`src/rtl/fir_sample_driver.sv`:
```
// fir_sample_driver
//   Initiator for the fir_filter_beta sample handshake. Takes Q1.9 samples
//   on a valid/ready input, converts each one to the 10-bit float format
//   {sign, exp[3:0] bias 7, mant[4:0] hidden 1; exp 0 = zero}, pulses
//   fir_en, waits for a fresh fir_out_avl rise, and converts fir_out back
//   to Q1.9 on a valid/ready output. One sample in flight at a time.
//
// Optional build macro: FIR_DRV_TIMEOUT_EN adds a wait-state timeout and
//   the err output. Without it the wait states wait indefinitely.
//
// Ports:
//   clk_fast, rst (async, active low)
//   s_valid/s_ready/s_data  : Q1.9 sample input
//   fir_in/fir_en           : float sample + one-cycle start pulse
//   fir_out/fir_out_avl     : float result + result-available level
//   m_valid/m_ready/m_data  : Q1.9 result output
//   busy                    : high whenever not IDLE
//   err                     : one-cycle timeout pulse (macro builds only)
module fir_sample_driver #(
  parameter int TIMEOUT_CYCLES = 255,
  parameter int CNT_W          = 8
) (
  input  logic       clk_fast,
  input  logic       rst,
  input  logic       s_valid,
  input  logic [9:0] s_data,
  output logic       s_ready,
  output logic [9:0] fir_in,
  output logic       fir_en,
  input  logic [9:0] fir_out,
  input  logic       fir_out_avl,
  output logic       m_valid,
  output logic [9:0] m_data,
  input  logic       m_ready,
  output logic       busy
`ifdef FIR_DRV_TIMEOUT_EN
  ,
  output logic       err
`endif
);

  if ((2 ** CNT_W) <= TIMEOUT_CYCLES) begin : g_cnt_chk
    $error("CNT_W too narrow for TIMEOUT_CYCLES");
  end

  typedef enum logic [2:0] {IDLE, CONV, ISSUE, WAIT_LO, WAIT_HI, OUTPUT} state_t;

  state_t     r_state;
  logic [9:0] r_sample;
  logic [9:0] r_fir_in;
  logic       r_fir_en;
  logic       r_m_valid;
  logic [9:0] r_m_data;

  // Q1.9 -> float. Magnitude is taken at 10 bits so -512 stays 512.
  // Normalising the MSB to bit 9 gives the mantissa (zero-padded) in [8:4].
  function automatic logic [9:0] fix2flt(input logic [9:0] x);
    logic [9:0] mag, sh;
    logic [3:0] p;
    logic [9:0] res;
    mag = x[9] ? (~x + 10'd1) : x;
    p   = 4'd0;
    for (int i = 0; i < 10; i++)
      if (mag[i]) p = 4'(i);
    sh = mag << (4'd9 - p);
    if (mag < 10'd4) res = 10'h000;
    else             res = {x[9], 4'(p - 4'd2), sh[8:4]};
    return res;
  endfunction

  // float -> Q1.9, truncating toward zero, saturating at +511 / -512.
  function automatic logic [9:0] flt2fix(input logic [9:0] f);
    logic [20:0] v;
    logic [3:0]  e;
    logic [9:0]  res;
    e = f[8:5];
    v = {15'd0, 1'b1, f[4:0]};
    if (e >= 4'd3) v = v << (e - 4'd3);
    else           v = v >> (4'd3 - e);
    if (e == 4'd0)          res = 10'h000;
    else if (v >= 21'd512)  res = f[9] ? 10'h200 : 10'h1FF;
    else                    res = f[9] ? (~v[9:0] + 10'd1) : v[9:0];
    return res;
  endfunction

`ifdef FIR_DRV_TIMEOUT_EN
  logic [CNT_W-1:0] r_cnt;
  logic             r_err;
  logic             w_to;
  assign w_to = (r_cnt == CNT_W'(TIMEOUT_CYCLES - 1));
  assign err  = r_err;
`endif

  always_ff @(posedge clk_fast or negedge rst) begin
    if (!rst) begin
      r_state   <= IDLE;
      r_sample  <= '0;
      r_fir_in  <= '0;
      r_fir_en  <= 1'b0;
      r_m_valid <= 1'b0;
      r_m_data  <= '0;
`ifdef FIR_DRV_TIMEOUT_EN
      r_cnt     <= '0;
      r_err     <= 1'b0;
`endif
    end else begin
      // fir_en is high exactly for the ISSUE cycle.
      r_fir_en <= (r_state == CONV);
`ifdef FIR_DRV_TIMEOUT_EN
      r_err    <= 1'b0;
`endif
      case (r_state)
        IDLE: if (s_valid) begin
          r_sample <= s_data;
          r_state  <= CONV;
        end
        CONV: begin
          r_fir_in <= fix2flt(r_sample);
          r_state  <= ISSUE;
        end
        ISSUE: begin
`ifdef FIR_DRV_TIMEOUT_EN
          r_cnt <= '0;
`endif
          r_state <= WAIT_LO;
        end
        // Only a low level proves the filter re-armed; a high level here
        // may be left over from the previous sample.
        WAIT_LO: begin
          if (!fir_out_avl) r_state <= WAIT_HI;
`ifdef FIR_DRV_TIMEOUT_EN
          else if (w_to) begin
            r_err   <= 1'b1;
            r_state <= IDLE;
          end
          r_cnt <= r_cnt + 1'b1;
`endif
        end
        WAIT_HI: begin
          if (fir_out_avl) begin
            r_m_data  <= flt2fix(fir_out);
            r_m_valid <= 1'b1;
            r_state   <= OUTPUT;
          end
`ifdef FIR_DRV_TIMEOUT_EN
          else if (w_to) begin
            r_err   <= 1'b1;
            r_state <= IDLE;
          end
          r_cnt <= r_cnt + 1'b1;
`endif
        end
        OUTPUT: if (m_ready) begin
          r_m_valid <= 1'b0;
          r_state   <= IDLE;
        end
        default: r_state <= IDLE;
      endcase
    end
  end

  assign s_ready = (r_state == IDLE);
  assign busy    = (r_state != IDLE);
  assign fir_in  = r_fir_in;
  assign fir_en  = r_fir_en;
  assign m_valid = r_m_valid;
  assign m_data  = r_m_data;

endmodule

```
`config.mk`:
```
export PLATFORM = asap7
export DESIGN_NAME = fir_sample_driver
export DESIGN_NICKNAME = d
export VERILOG_FILES = /design/src/rtl/fir_sample_driver.sv
export SDC_FILE = /design/constraint.sdc
export NUM_CORES = 1
export LEC_CHECK = 0
export BUFFER_PORTS_ARGS = -buffer_cell BUFx2_ASAP7_75t_R
export CORE_MARGIN = 1.2
export CORE_UTILIZATION = 30
export CORNER = BC
export CTS_CLUSTER_DIAMETER = 10
export DETAILED_ROUTE_END_ITERATION = 7
export GPL_TIMING_DRIVEN = 1
export PLACE_DENSITY = 0.47
export SYNTH_ARGS = -nofsm -noshare
export SYNTH_HDL_FRONTEND = slang
export SYNTH_SLANG_ARGS = --single-unit
```
`constraint.sdc`:
```
# times in ps, capacitances in fF
create_clock -name clk_fast -period 405 [get_ports clk_fast]
set_clock_uncertainty 20 [all_clocks]
set_input_delay 40.5 -clock clk_fast [delete_from_list [all_inputs] [get_ports clk_fast]]
set_output_delay 40.5 -clock clk_fast [all_outputs]
set_load 2 [all_outputs]
```
==> results.toml, run 1 <==
[synth]
synth_cell_types = 45
synth_simple_gate_area_share_pct = 25.0
seq_area_frac_synth_pct = 27.2
synth_xor_xnor_area_share_pct = 4.06
synth_adder_area_share_pct = 0
synth_area_sq_um = 47.4
syn_inst = 386
synth_comb_area_leader = "compound AO/OA/AOI/OAI gates"
synth-seq-cells = 34
syn_area_per_cell_sq_um = 0.123
synth_compound_area_share_pct = 33.4
yosysWarnings = 1

[place]
dp_cells = 529
hpwl_um = 764
gp_congestion = 0.530
numPortBuffers = 47
place_ws_ps = 73.7

[route]
postRouteAntennaNets = 0
num_vias = 3549
drt_iter0_drc = 113
routed_wl_um = 992
drt-m2-wl_um = 487
m4_length_um = 65
post_drt_wl_per_cell_um = 1.79
firstDrtPassIters = 2
via_per_inst = 6.39
dr_wl_m3_um = 414
drc_errors = 0

[hold_path]
min-delay-start = "s_data[8]"
holdPathEnd = "r_sample[8]$_DFFE_PN0P_"
min_delay_path_depth = 3
worstHoldPathType = "in -> reg"

[floorplan]
die_h_um = 15.0
fp.dieW_um = 15.0
core_sq_um = 152
num_io_pins = 49
rows = 45
dieArea_sq_um = 224
start_util_pct = 31.3

[sta]
maxSlewHeadroom_pct = 64.2
worstMarginPinSlew_ps = 114
max_freq_mhz = 3150
hold_ws_ps = 2.13
setup_viol = 0
final_hold_viol_count = 0
fin_tns_setup_ps = 0
final_max_slew_viol_count = 0
finalCriticalPeriod_ps = 318
period_share_pct = 78.4
rsz0062_at_grt = "no"
worst_slack_ps = 87.4

[clock_network]
clk_pin_slew_ps = 17
h-tree-depth = 2
clockBufferDepth = 2
clk_latency_ps = 41
cts_tree = "done"
root_buffer = "BUFx4"
cts_resized = 0
cts-buffers-inserted = 5
cts_sinks = 34

[layout]
layout.nets = 489
final_cells = 555
final_cell_mix = "BUFx2 (66), INVx1 (47), AO21x1 (46)"
multi_input_area_sq_um = 29.6
drive_above_1_share_pct = 36.8
regArea_sq_um = 12.9
fill_cells = 789
antennaDiodeCount = 0
syn_to_final_growth_pct = 14.8
layout_commonest_cell = "BUFx2"

[worst_setup_path]
cp.required_ps = 423
worstPathArrival_ps = 336
r2r-start = "r_sample[2]$_DFFE_PN0P_"
start_kind = "register"
crit_path_end_kind = "register"
r2r-end = "fir_in[2]$_DFFE_PN0P_"
r2r_cells = 9
critPathKind = "reg -> reg"
reg2reg_setup_slack_ps = 87
crit_fanout = 9

[global_route]
first_global_vias = 3181
grt_usage_pct = 5.35
grt-ovfl-total = 0
grt_max_degree = 35
grt_pass1_wl_mm = 1.60

[pwr]
p_per_area_nw_per_um2 = 21500
p_total_mw = 1.17
ir_worst_vdd_uv = 4880
p_leak_nw = 27.7

[run]
maxCapViolations = 0

[run_status]
status = "finished clean"
-- kinds of logic (layout without fill, tap and decap cells) --
family	after synthesis	count (layout)
AOI/OAI and AO/OA	134	134
and+or+nand+nor	128	128
buffers and inverters	76	122
DFF	34	34
xor gates and xnor gates	12	12
other	2	35
-- worst max-delay path by stage --
stage	from	endpoint	slack, ps
3_5_place_dp	fir_out[6]	m_data[7]$_DFFE_PN0P_	74
6_report	r_sample[2]$_DFFE_PN0P_	fir_in[2]$_DFFE_PN0P_	87
5_1_grt	r_sample[2]$_DFFE_PN0P_	fir_in[4]$_DFFE_PN0P_	78
2_1_floorplan	r_sample[3]$_DFFE_PN0P_	fir_in[2]$_DFFE_PN0P_	123
4_1_cts	r_sample[2]$_DFFE_PN0P_	fir_in[2]$_DFFE_PN0P_	88
3_3_place_gp	fir_out[6]	m_data[7]$_DFFE_PN0P_	76
-- area by class of cell --
cell class                 instances  area share, %
multi-input combinational        274           54.5
sequential                        34           23.7
timing repair buffer              66           8.87
tap                               90           4.82
inverter                          48           3.97
tie                               35           2.81
clock buffer                       6           1.07
clock inverter                     2          0.295
-- registers in the layout, indices dropped and copies added (netlist names) --
name / count
fir_in: 9
r_state: 3
r_sample: 10
m_data: 10
fir_en: 1
m_valid: 1
-- metal layers --
layer	vias to the layer above	share of wire, %	global-route usage (%)
M4	20	6.6	1.84
M7	-	0	0
M6	0	0	0
M1	1454	-	-
M2	1955	49	14.3
M3	120	42	8.83
M5	0	2.4	1.38
-- power by group --
| group | switching (mW) | internal [mW] |
|---|---|---|
| Sequential | 0.0912 | 0.216 |
| Clock | 0.0469 | 0.0355 |
| Combinational | 0.390 | 0.390 |
-- metrics by stage --
stage	cell area (sq um)	utilization, %
6_report	54.4	35.9
5_1_grt	54.4	35.9
3_5_place_dp	52.3	34.5
4_1_cts	54.4	35.9
3_3_place_gp	52.3	34.5
2_1_floorplan	48.8	-
-- worst max-delay path, stage by stage (launching register included) --
cell and delay [ps]:
DFFASRHQNx1 74, AND5x2 41, AND3x2 26, AO21x2 19, XNOR2x2 29, NAND2x1 28
OR2x2 22, AND4x2 25, NOR2x1 9, OA31x2 17
-- timing repair --
item,CTS,global route
hold endpoints to repair,17,0
hold buffers,18,0
setup endpoints to repair,0,0
setup buffers,0,0
-- cells in the mapped netlist --
cell         count  area, sq um
AND4x1           2        0.204
AND5x2           1        0.292
AOI211x1         3        0.525
TIELOx1          1       0.0437
AO21x2           2        0.204
OR3x1            9        0.787
OAI22x1         10         1.46
AO32x1           5        0.583
AO22x1           1        0.131
AOI22x1          1        0.146
AND3x2           1        0.102
DFFASRHQNx1     34         12.9
OR4x1            4        0.408
AO31x2           4        0.933
NOR3x1           1        0.160
BUFx4f           3        0.350
INVx1           47         2.06
AO211x2          3        0.700
OR3x2            1        0.102
OR2x2           13         1.14
NOR2x1          28         2.45
AND5x1           1        0.117
NAND2x1         26         2.27
BUFx6f           5        0.729
XNOR2x2         10         1.60
OR3x4            1        0.131
OA211x2         12         1.40
OAI21x1          9         1.05
AND2x2          20         1.75
AO33x2           2        0.292
AO221x1          5        0.729
OR5x1            1        0.117
NOR2x2           1        0.146
AND4x2           4        0.467
OA31x2           2        0.437
OA21x2          17         1.74
TIEHIx1          1       0.0437
BUFx3            6        0.525
XOR2x2           2        0.321
AOI221x1         1        0.204
INVx5            1        0.102
AOI21x1         11         1.28
BUFx2           14         1.02
AO21x1          46         4.02
AND3x1          14         1.22
No activity file was read; power rests on OpenSTA's default activity.
==> run 2, diff against run 1 <==
Settings changed: PLACE_DENSITY 0.47 to 0.49.
Clock period 405 ps to 260 ps, I/O delays scaled along.
==> run 2 against run 1 <==
Net effect: the flow now finishes with violations (setup timing); non-clock buffer count increased by 104; utilization grew 6.5 points; register-to-register slack lost 110 ps; first-iteration DRC count increased by 8.0%; die area stayed put; sequential cell count unchanged; sequential share of layout area shrank 3.7 points; combinational power is 110% higher; global-route usage increased by 0.36 points; via count increased by 13%; critical endpoint unchanged; largest cell class unchanged; largest power group unchanged; highest routed layer unchanged.
==> results.toml, run 2 (synthesis results as in run 1) <==
[run_status]
status = "finished, violations left"
violations = "setup timing"

[floorplan]
start_util_pct = 31.3
num_io_pins = 49
die_h_um = 15.0
core_sq_um = 152
dieArea_sq_um = 224
rows = 45
fp.dieW_um = 15.0

[hold_path]
holdPathEnd = "r_state[0]$_DFFE_PN0P_"
min_delay_path_depth = 4
worstHoldPathType = "in -> reg"
min-delay-start = "s_valid"

[layout]
syn_to_final_growth_pct = 35.7
fill_cells = 841
drive_above_1_share_pct = 49.2
antennaDiodeCount = 0
layout.nets = 594
final_cell_mix = "BUFx2 (86), BUFx3 (75), INVx1 (45), AO21x1 (45)"
postLayoutCoreUtil_pct = 42.4
layout_commonest_cell = "BUFx2"

[run]
maxCapViolations = 0

[route]
drt-m2-wl_um = 487
via_per_inst = 6.11
num_vias = 4025
drc_errors = 0
post_drt_wl_per_cell_um = 1.57
firstDrtPassIters = 4
m4_length_um = 70
drt_iter0_drc = 122
dr_wl_m3_um = 445
postRouteAntennaNets = 0
routed_wl_mm = 1.03
top_layer_used = "M5"

[global_route]
grt_max_degree = 21
first_global_vias = 3747
grt-ovfl-total = 0
grt_usage_pct = 5.71
grt_pass1_wl_mm = 1.72

[worst_setup_path]
critPathLaunch = "r_sample[2]$_DFFE_PN0P_"
r2r_cells = 11
critPathKind = "reg -> reg"
crit_fanout = 5
worstPathArrival_ps = 290
cp_cell_sequence = "BUFx3 -> INVx5 -> AO21x1 -> AO33x2 -> OR5x1 -> AOI221x1 -> BUFx3 -> OA21x2 -> AO21x1 -> AND3x1 -> OA31x2"
start_kind = "register"
r2r-start = "r_sample[2]$_DFFE_PN0P_"
cpMaxStageDelayCell = "DFFASRHQNx1"
reg2reg_setup_slack_ps = -21
cpPeakStageDelay_ps = 53
cp.required_ps = 269
crit_path_end_kind = "register"
r2r-end = "fir_in[2]$_DFFE_PN0P_"

[sta]
rsz0062_at_grt = "yes"
worst_slack_ps = -21.3
maxSlewHeadroom_pct = 73.0
fin_tns_setup_ps = -90.1
final_max_slew_viol_count = 0
finalCriticalPeriod_ps = 281
worstMarginPinSlew_ps = 86.5
period_share_pct = 108
max_freq_mhz = 3550
final_hold_viol_count = 0
setup_viol = 5

[clock_network]
cts-buffers-inserted = 5
root_buffer = "BUFx4"
cts_sinks = 34
clk_latency_ps = 42
clk_pin_slew_ps = 16
clockBufferDepth = 2
cts_tree = "done"
h-tree-depth = 2

[pwr]
p_leak_nw = 36.1
ir_worst_vdd_uv = 7520
p_per_area_nw_per_um2 = 34400

[place]
place_ws_ps = -30.3
gp_congestion = 0.551
numPortBuffers = 47
hpwl_um = 815
run 2: cell types whose count changed in the layout (fill, tap and decap cells not counted), moves of 2 or more:
cell,change
BUFx6f,+9
AND3x4,+2
INVx1,-2
INVx2,+2
BUFx2,+20
BUFx3,+74
run 2: area by class of cell:
| cell class | count | area, sq um | area share (%) |
|---|---|---|---|
| inverter | 48 | 2.19 | 3.40 |
| tie | 35 | 1.53 | 2.38 |
| timing repair buffer | 170 | 14.1 | 22.0 |
| tap | 90 | 2.62 | 4.08 |
| sequential | 34 | 12.9 | 20.0 |
| clock buffer | 6 | 0.685 | 1.07 |
| multi-input combinational | 275 | 30.2 | 46.9 |
| clock inverter | 1 | 0.0729 | 0.113 |
run 2: critical path: cells and delay by family (launching register included):
family                 cells  cell delay, ps
AOI/OAI and AO/OA          6             105
DFF                        1              53
and+or+nand+nor            2              46
buffers and inverters      3              45
run 2: layer usage:
metal  track usage [%]  up-vias
M1                   -     1664
M6                   0        0
M7                   0        -
M5                1.79        0
M2                14.5     2195
M4                1.86       22
M3                9.84      144
run 2: metrics by stage:
step,power (mW),cell area (sq um),hold slack [ps],instances
2_1_floorplan,1.60,49.6,-10.9,419
3_3_place_gp,1.96,60.0,18.8,607
3_5_place_dp,1.96,60.0,18.8,607
4_1_cts,2.18,63.9,2.34,654
5_1_grt,2.31,64.3,2.25,659
6_report,2.21,64.3,4.30,659
run 2: how the worst max path moves through the flow:
stage	endpoint	slack, ps	cells after the start
after floorplan	fir_in[1]$_DFFE_PN0P_	-17	11
after global placement	fir_in[2]$_DFFE_PN0P_	-27	11
after detailed placement	fir_in[2]$_DFFE_PN0P_	-30	11
after CTS	fir_in[2]$_DFFE_PN0P_	-28	11
after global routing	fir_in[2]$_DFFE_PN0P_	-29	11
final	fir_in[2]$_DFFE_PN0P_	-21	11
run 2: power by group:
| part | switching (mW) | total, mW | internal [mW] |
|---|---|---|---|
| clock | 0.0681 | 0.133 | 0.0653 |
| sequential | 0.0924 | 0.429 | 0.336 |
| combinational | 0.741 | 1.65 | 0.906 |
run 2: what timing repair did:
| item | 4_1_cts | 5_1_grt |
|---|---|---|
| hold buffers | 39 | 0 |
| gates cloned | 0 | 1 |
| setup buffers | 1 | 4 |
| pin swaps | 6 | 5 |
| endpoints found under the setup margin | 6 | 6 |
| resized for setup | 5 | 0 |
| endpoints found under the hold margin | 48 | 0 |
